==> config.mk <==
export PLATFORM = ihp-sg13g2
export DESIGN_NAME = sdram_port_arbiter
export DESIGN_NICKNAME = d
export VERILOG_FILES = /design/src/rtl/sdram_arb_pkg.sv /design/src/rtl/sdram_arb_fifo.sv /design/src/rtl/sdram_port_arbiter.sv
export SDC_FILE = /design/constraint.sdc
export NUM_CORES = 1
export LEC_CHECK = 0
export BUFFER_PORTS_ARGS = -buffer_cell sg13g2_buf_2
export CAP_MARGIN = 20
export CORE_ASPECT_RATIO = 2
export CORE_UTILIZATION = 24
export CTS_BUF_LIST = sg13g2_buf_4 sg13g2_buf_8 sg13g2_buf_16
export CTS_CLUSTER_SIZE = 6
export DETAILED_ROUTE_END_ITERATION = 8
export GPL_TIMING_DRIVEN = 0
export HOLD_SLACK_MARGIN = 0.15
export PLACE_DENSITY_LB_ADDON = 0.05
export RECOVER_POWER = 100
export SYNTH_ARGS = -nofsm -noshare
export SYNTH_HDL_FRONTEND = slang
export SYNTH_SLANG_ARGS = --single-unit
==> constraint.sdc <==
create_clock -name clock_i -period 1.2 [get_ports clock_i]
set_clock_uncertainty 0.05 [all_clocks]
set_input_delay 0.24 -clock clock_i [delete_from_list [all_inputs] [get_ports clock_i]]
set_output_delay 0.24 -clock clock_i [all_outputs]
set_load 0.01 [all_outputs]
==> src/rtl/sdram_arb_pkg.sv <==
// Shared types and defaults for the SDRAM port arbiter (CPU bus vs. data_io download writer).
package sdram_arb_pkg;

  localparam int ADDR_W       = 23;
  localparam int TIMEOUT_DEF  = 64;
  localparam int DL_DEPTH_DEF = 4;

  typedef enum logic [1:0] {
    IDLE = 2'd0,
    CMD  = 2'd1,
    WAIT = 2'd2
  } arb_state_t;

  typedef enum logic {
    GR_CPU = 1'b0,
    GR_DL  = 1'b1
  } grant_t;

  typedef struct packed {
    logic [ADDR_W-1:0] addr;
    logic [7:0]        data;
  } dl_entry_t;

endpackage

==> src/rtl/sdram_arb_fifo.sv <==
// Download write buffer: power-of-2 deep FIFO with show-ahead head entry.
module sdram_arb_fifo #(
  parameter int W     = 8,
  parameter int DEPTH = 4
) (
  input  logic         clk,
  input  logic         rst_n,
  input  logic         push,
  input  logic         pop,
  input  logic [W-1:0] din,
  output logic [W-1:0] dout,
  output logic         full,
  output logic         empty
);
  localparam int PW = (DEPTH > 1) ? $clog2(DEPTH) : 1;

  logic [W-1:0]  mem [DEPTH];
  logic [PW-1:0] wr_ptr;
  logic [PW-1:0] rd_ptr;
  logic [PW:0]   count;
  logic          push_ok;
  logic          pop_ok;

  assign full    = (count == (PW+1)'(DEPTH));
  assign empty   = (count == '0);
  assign push_ok = push & ~full;
  assign pop_ok  = pop & ~empty;
  assign dout    = mem[rd_ptr];

  // Pointers wrap naturally because DEPTH is a power of two.
  always_ff @(posedge clk) begin
    if (!rst_n) begin
      wr_ptr <= '0;
      rd_ptr <= '0;
      count  <= '0;
    end else begin
      if (push_ok) begin
        mem[wr_ptr] <= din;
        wr_ptr      <= wr_ptr + 1'b1;
      end
      if (pop_ok) rd_ptr <= rd_ptr + 1'b1;
      case ({push_ok, pop_ok})
        2'b10:   count <= count + 1'b1;
        2'b01:   count <= count - 1'b1;
        default: count <= count;
      endcase
    end
  end

endmodule

==> src/rtl/sdram_port_arbiter.sv <==
// Shares the byte-wide SDRAM command port between the CPU bus and the download writer.
// SDRAM_ARB_DL_FIFO_EN selects a DL_DEPTH-entry download FIFO instead of one holding register.
module sdram_port_arbiter
  import sdram_arb_pkg::*;
#(
  parameter int AW          = ADDR_W,
  parameter int TIMEOUT_CYC = TIMEOUT_DEF,
  parameter int DL_DEPTH    = DL_DEPTH_DEF
) (
  input  logic          clock_i,
  input  logic          reset_n_i,
  input  logic [AW-1:0] cpu_addr_i,
  input  logic [7:0]    cpu_din_i,
  input  logic          cpu_rd_i,
  input  logic          cpu_wr_i,
  output logic [7:0]    cpu_dout_o,
  output logic          cpu_ack_o,
  input  logic          dl_wr_i,
  input  logic [AW-1:0] dl_addr_i,
  input  logic [7:0]    dl_data_i,
  output logic          dl_busy_o,
  output logic [AW-1:0] mem_addr_o,
  output logic [7:0]    mem_din_o,
  output logic          mem_rd_o,
  output logic          mem_we_o,
  input  logic [7:0]    mem_dout_i,
  input  logic          mem_ready_i,
  output logic          err_o,
  output logic          ovf_o,
  output arb_state_t    dbg_state_o
);
  localparam int TW = (TIMEOUT_CYC > 1) ? $clog2(TIMEOUT_CYC) : 1;

  // Handshakes: the CPU holds rd/wr until the one-cycle cpu_ack_o; a download byte is accepted
  // on any dl_wr_i cycle with dl_busy_o low; the SDRAM gets a one-cycle strobe and answers with
  // a one-cycle mem_ready_i, which only counts while in WAIT.
  arb_state_t    state, state_nxt;
  grant_t        grant_q, last_grant, sel;
  logic          start, finish, timed_out;
  logic          cpu_req, dl_req;
  logic [TW-1:0] timer;
  logic [AW-1:0] cmd_addr;
  logic [7:0]    cmd_din;
  logic          cmd_we;
  dl_entry_t     push_entry, head_entry;
  logic          buf_full, buf_empty, push, pop;

  assign push_entry = '{addr: dl_addr_i, data: dl_data_i};
  assign push       = dl_wr_i & ~buf_full;
  assign pop        = finish & (grant_q == GR_DL);
  assign dl_busy_o  = buf_full;

`ifdef SDRAM_ARB_DL_FIFO_EN
  sdram_arb_fifo #(
    .W     ($bits(dl_entry_t)),
    .DEPTH (DL_DEPTH)
  ) u_dl_fifo (
    .clk   (clock_i),
    .rst_n (reset_n_i),
    .push  (push),
    .pop   (pop),
    .din   (push_entry),
    .dout  (head_entry),
    .full  (buf_full),
    .empty (buf_empty)
  );
`else
  logic      hold_valid;
  dl_entry_t hold_q;

  always_ff @(posedge clock_i) begin
    if (!reset_n_i) begin
      hold_valid <= 1'b0;
      hold_q     <= '0;
    end else if (push) begin
      hold_valid <= 1'b1;
      hold_q     <= push_entry;
    end else if (pop) begin
      hold_valid <= 1'b0;
    end
  end

  assign buf_full   = hold_valid;
  assign buf_empty  = ~hold_valid;
  assign head_entry = hold_q;
`endif

  // The CPU request is masked during its own ack cycle so a still-held level is not reissued.
  assign cpu_req = (cpu_rd_i | cpu_wr_i) & ~cpu_ack_o;
  assign dl_req  = ~buf_empty;

  always_ff @(posedge clock_i) begin
    if (!reset_n_i) state <= IDLE;
    else            state <= state_nxt;
  end

  always_comb begin
    state_nxt = state;
    start     = 1'b0;
    finish    = 1'b0;
    timed_out = 1'b0;
    sel       = GR_CPU;
    case (state)
      IDLE: begin
        if (cpu_req || dl_req) begin
          start     = 1'b1;
          state_nxt = CMD;
          if (cpu_req && dl_req) sel = (last_grant == GR_CPU) ? GR_DL : GR_CPU;
          else                   sel = cpu_req ? GR_CPU : GR_DL;
        end
      end
      CMD: state_nxt = WAIT;
      WAIT: begin
        if (mem_ready_i) begin
          finish    = 1'b1;
          state_nxt = IDLE;
        end else if (timer == TW'(TIMEOUT_CYC - 1)) begin
          finish    = 1'b1;
          timed_out = 1'b1;
          state_nxt = IDLE;
        end
      end
      default: state_nxt = IDLE;
    endcase
  end

  always_ff @(posedge clock_i) begin
    if (!reset_n_i) begin
      grant_q    <= GR_CPU;
      last_grant <= GR_DL;
      timer      <= '0;
      cmd_addr   <= '0;
      cmd_din    <= '0;
      cmd_we     <= 1'b0;
      cpu_ack_o  <= 1'b0;
      cpu_dout_o <= 8'h00;
      err_o      <= 1'b0;
      ovf_o      <= 1'b0;
    end else begin
      cpu_ack_o <= 1'b0;
      timer     <= (state == WAIT) ? timer + 1'b1 : '0;
      if (start) begin
        grant_q    <= sel;
        last_grant <= sel;
        if (sel == GR_CPU) begin
          cmd_addr <= cpu_addr_i;
          cmd_din  <= cpu_din_i;
          cmd_we   <= cpu_wr_i;
        end else begin
          cmd_addr <= head_entry.addr;
          cmd_din  <= head_entry.data;
          cmd_we   <= 1'b1;
        end
      end
      if (finish && grant_q == GR_CPU) begin
        cpu_ack_o <= 1'b1;
        if (!cmd_we) cpu_dout_o <= timed_out ? 8'hFF : mem_dout_i;
      end
      if (timed_out)           err_o <= 1'b1;
      if (dl_wr_i && buf_full) ovf_o <= 1'b1;
    end
  end

  assign mem_addr_o  = cmd_addr;
  assign mem_din_o   = cmd_din;
  assign mem_rd_o    = (state == CMD) & ~cmd_we;
  assign mem_we_o    = (state == CMD) & cmd_we;
  assign dbg_state_o = state;

endmodule

==> flow_metrics.env, run 1 <==
export IMPL_ir_drop_mv=6.38
export IMPL_grt_overflow_total=0
export IMPL_worst_hold_slack_ps=232
export IMPL_p_leak_nw=1230
export IMPL_critical_path_max_fanout=8
export IMPL_finalNetCount=888
export IMPL_vias=4163
export IMPL_r2r_start="last_grant$_SDFFE_PN1P_"
export IMPL_reg2reg_to="mem_addr_o[8]$_SDFFE_PN0P_"
export IMPL_ys_ff_latch=85
export IMPL_min_path_cells=2
export IMPL_synth_distinct_cells=22
export IMPL_vias_per_cell=5.07
export IMPL_grt_first_pass_wirelength_um=32700
export IMPL_status="finished, violations left"
export IMPL_die_x_um=160
export IMPL_antenna_found_initial=0
export IMPL_drv_fanout=1
export IMPL_avgSynthCellArea_sq_um=16.3
export IMPL_dp_hpwl_um=17000
export IMPL_cts_sinks=85
export IMPL_clock_path_buffers=2
export IMPL_route_metal3_wl_um=9690
export IMPL_area_growth_pct=60.5
export IMPL_hp_class="reg -> reg"
export IMPL_startpoint_type="flip-flop"
export IMPL_netlist_area_sq_mm=0.00753
export IMPL_avgRoutedWirePerCell_um=27.0
export IMPL_wl_metal4_um=84
export IMPL_ys_seq_area_share_pct=55.3
export IMPL_yosysWarnings=1
export IMPL_required_ps=1330
export IMPL_p_int_mw=6.87
export IMPL_track_usage_pct=6.62
export IMPL_power_density_mw_per_mm2=716
export IMPL_cp_end_kind="flip-flop"
export IMPL_fin_crit_sh_pct=94.0
export IMPL_rows=65
export IMPL_combPwrFrac_pct=16.3
export IMPL_violations="max-fanout violations"
export IMPL_switchingPower_mw=1.79
export IMPL_root_buffer="buf_8"
export IMPL_gp_congestion=0.515
export IMPL_syn_instance_count=462
export IMPL_port_buffers=121
export IMPL_min_to="ovf_o$_SDFFE_PN0P_"
export IMPL_fin_ws_ps=72.2
export IMPL_drc=0
export IMPL_timing_fmax_mhz=887
export IMPL_coreArea_sq_mm=0.0307
export IMPL_rr_worst_depth=7
export IMPL_diodes=0
export IMPL_reg2reg_slack_ps=70
export IMPL_drive_gt1_share_pct=20.8
export IMPL_firstDrtPassIters=4
export IMPL_critPathKind="reg -> reg"
export IMPL_finalSetupViolations=0
export IMPL_rsz0062_at_grt="yes"
export IMPL_cts_buffers=17
export IMPL_clockPowerShare_pct=35.0
export IMPL_wirelength_metal2_um=12400
export IMPL_min_from="ovf_o$_SDFFE_PN0P_"
export IMPL_tap_cells=0
export IMPL_synth_top_area_share_pct=55.3
export IMPL_grt_max_degree=17
export IMPL_first_global_vias=4548
export IMPL_seqPwrFrac_pct=48.7
export IMPL_die_area_sq_mm=0.0458
export IMPL_htree_num_levels=4
export IMPL_drt_first_iter_violations=152
export IMPL_p_total_mw=8.66
export IMPL_synth_area_leaders="dfrbpq_1, a21oi_1, o21ai_1, and3_1, nand2b_1"
export IMPL_worstMarginPinSlew_ps=265
export IMPL_slew_viol_final=0
export IMPL_final_hold_viol_count=0
export IMPL_max_cap_violations=0
export IMPL_clk_pin_slew_ps=30
export IMPL_fin_setup_tns_ps=0
export IMPL_dp_slack_ps=-302
export IMPL_fill_cells=2037
export IMPL_clk_latency_ps=300
export IMPL_wirelength_um=22200
export IMPL_antenna_left=0
export IMPL_fin_crit_ps=1130
export IMPL_swShare_pct=20.7
export IMPL_cp_arrival_ps=1260
export IMPL_start_util_pct=24.6
export IMPL_die_y_um=286
export IMPL_maxSlewHeadroom_pct=89.4
export IMPL_io_pins=123
export IMPL_cts_tree="done"
export IMPL_synth_top_area_cell="dfrbpq_1"
==> area by class of cell <==
type	count	area [sq um]	share of cell area [%]
clock inverter	11	59.9	0.495
clock buffer	17	749	6.20
tie	85	617	5.10
buffer	39	397	3.29
sequential	85	4170	34.5
inverter	12	65.3	0.540
multi-input combinational	322	3070	25.4
timing repair buffer	250	2960	24.5
==> layout by cell type, fill, tap and decap left out, types with 2 or more instances in the layout <==
master and n:
buf_2 101, a21oi_1 91, tiehi 85, buf_1 84
dfrbpq_1 81, o21ai_1 74, dlygate4sd3_1 74, nand2_1 38
nand2b_1 34, and3_1 32, inv_1 23, buf_8 22
buf_16 16, a21oi_2 14, nor2_1 13, buf_4 9
nand3_1 5, nor2b_1 4, dfrbpq_2 4, nor2b_2 3
xnor2_1 3, and2_1 2, nand4_1 2, xor2_1 2
==> Yosys cell counts <==
cell type	n
nor2_2	1
buf_4	1
nand2b_1	34
nor2_1	13
tiehi	1
buf_2	2
xnor2_1	3
o21ai_1	74
or3_1	1
dfrbpq_1	85
nand4_1	2
nor3_1	1
nand3_1	5
nor2b_1	7
nand2_1	39
nor4_1	1
a21oi_1	105
buf_1	39
inv_1	12
xor2_1	2
and3_1	32
and2_1	2
==> power groups by stage <==
stage | Clock (mW) | Combinational [mW] | Sequential [mW]
final | 3.03 | 1.41 | 4.22
after global placement | 0 | 0.963 | 4.25
after floorplan | 0 | 0.482 | 4.27
after CTS | 3.12 | 1.29 | 4.22
after global routing | 3.22 | 1.56 | 4.24
after detailed placement | 0 | 1.03 | 4.26
==> how the worst max path moves through the flow <==
stage / start / endpoint / cells after the start
6_report: last_grant$_SDFFE_PN1P_ / mem_addr_o[8]$_SDFFE_PN0P_ / 7
5_1_grt: timer[0]$_SDFF_PN0_ / cpu_dout_o[7]$_SDFFE_PN0P_ / 5
4_1_cts: dl_busy_o$_SDFFE_PN0P_ / mem_addr_o[22]$_SDFFE_PN0P_ / 7
3_5_place_dp: dl_busy_o$_SDFFE_PN0P_ / mem_din_o[5]$_SDFFE_PN0P_ / 7
3_3_place_gp: dbg_state_o[0]$_SDFFE_PN0P_ / mem_addr_o[4]$_SDFFE_PN0P_ / 6
2_1_floorplan: timer[0]$_SDFF_PN0_ / cpu_dout_o[0]$_SDFFE_PN0P_ / 5
==> metrics by stage <==
step           utilization, %  instances  instance area [sq um]
5_1_grt                  39.4        821                  12100
6_report                 39.4        821                  12100
4_1_cts                  38.4        811                  11800
3_5_place_dp             31.0        703                   9500
2_1_floorplan               -        546                   8140
3_3_place_gp             30.1        667                   9240
==> cells by family after synthesis <==
family / after synthesis / share of synthesized area, %
compound gates: 179 / 21.6
simple gates: 138 / 17.1
flops: 85 / 55.3
buf+inv: 54 / 5.06
xor+xnor: 5 / 0.963
other cells: 1 / 0.0963
==> layer usage <==
layer / vias up / part of all wire [%] / track usage, %
Metal5: - / 0 / 0
Metal4: 0 / 0.38 / 0
Metal3: 22 / 44 / 10.2
Metal2: 1856 / 56 / 17.2
Metal1: 2285 / - / -
==> registers in the layout (all words and copies together), names as in the netlist <==
register / count
cmd_we: 1
cpu_ack_o: 1
cpu_dout_o: 8
dbg_state_o: 2
dl_busy_o: 1
err_o: 1
grant_q: 1
head_entry: 31
last_grant: 1
mem_addr_o: 23
mem_din_o: 8
ovf_o: 1
timer: 6
==> repair_timing <==
item / 4_1_cts / 5_1_grt
hold endpoints to repair: 74 / 0
setup buffers: 7 / 12
gates resized for setup: 55 / 56
hold buffers: 74 / 0
setup endpoints to repair: 70 / 69
pin swaps: 3 / 10
gates cloned: 0 / 0
==> critical path: stages, from the launching register on <==
cell,delay (ps)
dfrbpq_1,180
nor2b_1,120
nand2b_1,70
buf_2,120
buf_1,110
buf_2,150
a21oi_1,120
a21oi_1,80
(Power assumes the default switching activity.)
==> run 2, diff against run 1 <==
--- a/config.mk
+++ b/config.mk
@@ -15,7 +15,8 @@
 export GPL_TIMING_DRIVEN = 0
 export HOLD_SLACK_MARGIN = 0.15
 export PLACE_DENSITY_LB_ADDON = 0.05
-export RECOVER_POWER = 100
+export RECOVER_POWER = 25
+export SKIP_LAST_GASP = 1
 export SYNTH_ARGS = -nofsm -noshare
 export SYNTH_HDL_FRONTEND = slang
 export SYNTH_SLANG_ARGS = --single-unit
==> run 2 against run 1 <==
Net effect: the run still ends with max-fanout violations unresolved; critical path depth unchanged; total power about the same; sequential share of layout area about the same; global-route usage unchanged.
==> flow_metrics.env, run 2 (same netlist as run 1, synthesis figures left out) <==
export IMPL_ir_drop_mv=6.95
export IMPL_wirelength_metal2_um=12400
export IMPL_p_leak_nw=1230
export IMPL_route_metal3_wl_um=9690
export IMPL_rsz0062_at_grt="yes"
export IMPL_clock_path_buffers=2
export IMPL_fill_cells=2034
export IMPL_gp_congestion=0.515
export IMPL_critical_path_max_fanout=8
export IMPL_die_y_um=286
export IMPL_wl_metal4_um=60
export IMPL_cts_sinks=85
export IMPL_top_layer_used="Metal4"
export IMPL_die_x_um=160
export IMPL_multiInputGateArea_sq_mm=0.00307
export IMPL_clk_latency_ps=300
export IMPL_grt_overflow_total=0
export IMPL_cp_end_kind="flip-flop"
export IMPL_area_growth_pct=60.4
export IMPL_worst_hold_slack_ps=232
export IMPL_startpoint_type="flip-flop"
export IMPL_power_density_mw_per_mm2=716
export IMPL_root_buffer="buf_8"
export IMPL_drv_fanout=1
export IMPL_diodes=0
export IMPL_grt_max_degree=17
export IMPL_finalNetCount=888
export IMPL_dp_hpwl_um=17000
export IMPL_maxSlewHeadroom_pct=89.4
export IMPL_worstMarginPinSlew_ps=265
export IMPL_fin_setup_tns_ps=0
export IMPL_avgRoutedWirePerCell_um=27.0
export IMPL_firstDrtPassIters=4
export IMPL_max_cap_violations=0
export IMPL_fin_crit_ps=1130
export IMPL_violations="max-fanout violations"
export IMPL_p_total_mw=8.65
export IMPL_post_route_util_pct=39.4
export IMPL_clk_pin_slew_ps=30
export IMPL_timing_fmax_mhz=885
export IMPL_htree_num_levels=4
export IMPL_coreArea_sq_mm=0.0307
export IMPL_first_global_vias=4548
export IMPL_cts_buffers=17
export IMPL_die_area_sq_mm=0.0458
export IMPL_io_pins=123
export IMPL_crit_path_end="mem_addr_o[8]$_SDFFE_PN0P_"
export IMPL_dp_cells=703
export IMPL_port_buffers=121
export IMPL_final_cells=821
export IMPL_antenna_found_initial=0
export IMPL_place_area_sq_mm=0.00950
export IMPL_reg2reg_to="mem_addr_o[8]$_SDFFE_PN0P_"
export IMPL_startpoint="last_grant$_SDFFE_PN1P_"
export IMPL_r2r_start="last_grant$_SDFFE_PN1P_"
export IMPL_fin_area_sq_mm=0.0121
export IMPL_drt_first_iter_violations=126
export IMPL_fin_crit_sh_pct=94.2
export IMPL_rows=65
export IMPL_dp_slack_ps=-302
export IMPL_track_usage_pct=6.62
export IMPL_layout_commonest_cell="buf_2"
export IMPL_antenna_left=0
export IMPL_cp_arrival_ps=1260
export IMPL_hp_class="reg -> reg"
export IMPL_fin_ws_ps=69.4
export IMPL_grt_first_pass_wirelength_um=32700
export IMPL_critPathKind="reg -> reg"
export IMPL_vias_per_cell=5.06
export IMPL_wirelength_um=22200
export IMPL_final_cell_mix="buf_2, a21oi_1, tiehi"
export IMPL_tap_cells=0
export IMPL_required_ps=1330
export IMPL_largest_register_ffs=31
export IMPL_start_util_pct=24.6
export IMPL_vias=4157
export IMPL_rr_worst_depth=7
export IMPL_cts_tree="done"
export IMPL_status="finished, violations left"
export IMPL_drc=0
export IMPL_final_hold_viol_count=0
export IMPL_finalSetupViolations=0
export IMPL_drive_gt1_share_pct=22.3
export IMPL_reg2reg_slack_ps=70
export IMPL_slew_viol_final=0
export IMPL_seqCellArea_sq_mm=0.00417
## run 2: cell types whose count changed in the layout (fill, tap and decap cells not counted)
cell and delta:
buf_1 -12, buf_8 -4, buf_2 +12, buf_4 +4
## run 2: critical path, cell delays in order, from the launching register on
cell	delay, ps
dfrbpq_1	180
nor2b_1	120
nand2b_1	70
buf_2	120
buf_1	110
buf_2	150
a21oi_1	120
a21oi_1	80
## run 2: where the power goes
group          switching [mW]  total (mW)  internal [mW]
clock network            1.01        3.03           2.02
registers              0.0825        4.22           4.14
logic                   0.701        1.40          0.702
total                    1.79        8.65           6.86
## run 2: how the worst min path moves through the flow
stage	from	slack [ps]	end	cells past startpoint
finish	cpu_dout_o[2]$_SDFFE_PN0P_	230	cpu_dout_o[2]$_SDFFE_PN0P_	2
detailed placement	cpu_dout_o[5]$_SDFFE_PN0P_	230	cpu_dout_o[5]$_SDFFE_PN0P_	2
CTS	ovf_o$_SDFFE_PN0P_	240	ovf_o$_SDFFE_PN0P_	2
global placement	cpu_dout_o[3]$_SDFFE_PN0P_	230	cpu_dout_o[3]$_SDFFE_PN0P_	2
global route	cpu_dout_o[2]$_SDFFE_PN0P_	250	cpu_dout_o[2]$_SDFFE_PN0P_	2
floorplan	grant_q$_SDFFE_PN0P_	210	cpu_ack_o$_SDFF_PN0_	1
## run 2: routing by layer
metal	vias up	global-route usage, %
Metal5	-	0
Metal1	2284	-
Metal4	0	0
Metal2	1857	17.2
Metal3	16	10.2
## run 2: cell type report
cell class	instances	share of cell area [%]
Sequential cell	85	34.5
Multi-Input combinational cell	322	25.4
Timing Repair Buffer	250	24.4
Clock buffer	17	6.20
Tie cell	85	5.11
Buffer	39	3.27
Inverter	12	0.541
Clock inverter	11	0.496
## run 2: timing repair
item,in CTS,in global routing
setup buffers,7,12
endpoints found under the setup margin,70,69
hold buffers,74,0
pin swaps,3,9
cloned,0,0
hold endpoints to repair,74,0
resized for setup,53,53
==> run 3, diff against run 2 <==
--- a/config.mk
+++ b/config.mk
@@ -15,7 +15,6 @@
 export GPL_TIMING_DRIVEN = 0
 export HOLD_SLACK_MARGIN = 0.15
 export PLACE_DENSITY_LB_ADDON = 0.05
-export RECOVER_POWER = 25
 export SKIP_LAST_GASP = 1
 export SYNTH_ARGS = -nofsm -noshare
 export SYNTH_HDL_FRONTEND = slang
==> constraint.sdc (replaced) <==
create_clock -name clock_i -period 1.2 [get_ports clock_i]
set_clock_uncertainty 0.05 [all_clocks]
set_input_delay 0.24 -clock clock_i [delete_from_list [all_inputs] [get_ports clock_i]]
set_output_delay 0.24 -clock clock_i [all_outputs]
set_load 0.005 [all_outputs]
==> run 3 against run 2 <==
Net effect: routed wire length grew 0.15%; via count grew 0.53%; critical endpoint unchanged; sequential share of layout area shrank 0.15 points; combinational power is essentially flat; global-route usage is the same; die area is the same; the flow still finishes with violations (max-fanout violations).
==> flow_metrics.env, run 3 (same netlist as run 1, synthesis figures left out) <==
export IMPL_p_total_mw=8.65
export IMPL_die_x_um=160
export IMPL_final_hold_viol_count=0
export IMPL_area_growth_pct=61.1
export IMPL_drive_gt1_share_pct=25.8
export IMPL_drc=0
export IMPL_timing_fmax_mhz=884
export IMPL_clockPowerShare_pct=35.1
export IMPL_antenna_found_initial=0
export IMPL_drt_first_iter_violations=135
export IMPL_critPathKind="reg -> reg"
export IMPL_die_area_sq_mm=0.0458
export IMPL_drv_fanout=1
export IMPL_ir_drop_mv=6.93
export IMPL_seqPwrFrac_pct=48.8
export IMPL_cpMaxStageDelayCell="dfrbpq_1"
export IMPL_rows=65
export IMPL_fin_crit_sh_pct=94.3
export IMPL_crit_chain="nor2b_1 -> nand2b_1 -> buf_2 -> buf_1 -> buf_2 -> a21oi_1 -> a21oi_1"
export IMPL_fill_cells=2015
export IMPL_required_ps=1330
export IMPL_combPwrFrac_pct=16.1
export IMPL_diodes=0
export IMPL_vias=4179
export IMPL_swShare_pct=20.4
export IMPL_final_cell_mix="buf_2, a21oi_1, tiehi"
export IMPL_vias_per_cell=5.09
export IMPL_firstDrtPassIters=4
export IMPL_root_buffer="buf_8"
export IMPL_cts_tree="done"
export IMPL_switchingPower_mw=1.77
export IMPL_finalSetupViolations=0
export IMPL_max_stage_delay_ps=180
export IMPL_fin_setup_tns_ps=0
export IMPL_finalNetCount=888
export IMPL_grt_first_pass_wirelength_um=32700
export IMPL_clk_pin_slew_ps=30
export IMPL_die_y_um=286
export IMPL_dp_slack_ps=-302
export IMPL_tap_cells=0
export IMPL_grt_max_degree=17
export IMPL_cp_arrival_ps=1260
export IMPL_power_density_mw_per_mm2=713
export IMPL_clock_path_buffers=2
export IMPL_wirelength_um=22200
export IMPL_fin_crit_ps=1130
export IMPL_critical_path_max_fanout=8
export IMPL_hp_class="reg -> reg"
export IMPL_max_cap_violations=0
export IMPL_clk_latency_ps=300
export IMPL_p_int_mw=6.89
export IMPL_fin_ws_ps=68.7
export IMPL_dp_cells=703
export IMPL_violations="max-fanout violations"
export IMPL_port_buffers=121
export IMPL_rsz0062_at_grt="yes"
export IMPL_first_global_vias=4548
export IMPL_startpoint_type="flip-flop"
export IMPL_htree_num_levels=4
export IMPL_p_leak_nw=1230
export IMPL_maxSlewHeadroom_pct=89.3
export IMPL_status="finished, violations left"
export IMPL_track_usage_pct=6.62
export IMPL_grt_overflow_total=0
export IMPL_largest_register_ffs=31
export IMPL_cts_sinks=85
export IMPL_worstMarginPinSlew_ps=267
export IMPL_slew_viol_final=0
export IMPL_antenna_left=0
export IMPL_io_pins=123
export IMPL_worst_hold_slack_ps=233
export IMPL_cts_buffers=17
export IMPL_dp_hpwl_um=17000
export IMPL_final_cells=821
export IMPL_coreArea_sq_mm=0.0307
export IMPL_avgRoutedWirePerCell_um=27.1
export IMPL_layout_commonest_cell="buf_2"
export IMPL_cp_end_kind="flip-flop"
export IMPL_start_util_pct=24.6
export IMPL_gp_congestion=0.515
==> run 3: timing repair <==
action / CTS / global route
pin swaps: 3 / 9
endpoints found under the hold margin: 74 / 0
setup buffers: 7 / 12
hold buffers: 74 / 0
endpoints found under the setup margin: 70 / 69
gates resized for setup: 53 / 53
==> run 3: path summary, 6_finish.rpt <==
kind                         startpoint                         end  slack [ps]  depth (start not counted)
max             last_grant$_SDFFE_PN1P_  mem_addr_o[8]$_SDFFE_PN0P_          70                          7
min          cpu_dout_o[2]$_SDFFE_PN0P_  cpu_dout_o[2]$_SDFFE_PN0P_         230                          2
max reg2reg     last_grant$_SDFFE_PN1P_  mem_addr_o[8]$_SDFFE_PN0P_          70                          7
min reg2reg  cpu_dout_o[2]$_SDFFE_PN0P_  cpu_dout_o[2]$_SDFFE_PN0P_         230                          2
==> run 3: area by class of cell <==
cell class                      instances  area (sq um)  share of cell area [%]
Clock inverter                         11          59.9                   0.493
Clock buffer                           17           749                    6.18
Multi-Input combinational cell        322          3070                    25.3
Tie cell                               85           617                    5.08
Timing Repair Buffer                  250          3000                    24.7
Sequential cell                        85          4170                    34.4
Inverter                               12          65.3                   0.538
Buffer                                 39           396                    3.26
==> run 3: power groups by stage <==
stage	clock network (mW)	registers [mW]	logic (mW)
after floorplan	0	4.24	0.481
after global placement	0	4.25	0.930
after detailed placement	0	4.26	0.998
after CTS	3.12	4.22	1.26
after global routing	3.22	4.24	1.54
final	3.04	4.22	1.39
==> run 3: worst max-delay path: cells and delay by family (launching register included) <==
kind | cells | cell delay [ps]
compound gates | 2 | 200
buf+inv | 3 | 380
flops | 1 | 180
simple gates | 2 | 190
==> run 3: stage by stage <==
stage	utilization (%)	area, sq um
global placement	30.1	9240
global route	39.6	12100
detailed placement	31.0	9500
CTS	38.3	11800
finish	39.6	12100
floorplan	-	8140
==> run 3: per-layer routing <==
layer / vias up / track usage (%) / wire length [um] / share of wire, %
Metal5: - / 0 / 0 / 0
Metal4: 0 / 0 / 54 / 0.24
Metal3: 13 / 10.2 / 9690 / 44
Metal2: 1882 / 17.2 / 12500 / 56
Metal1: 2284 / - / - / -
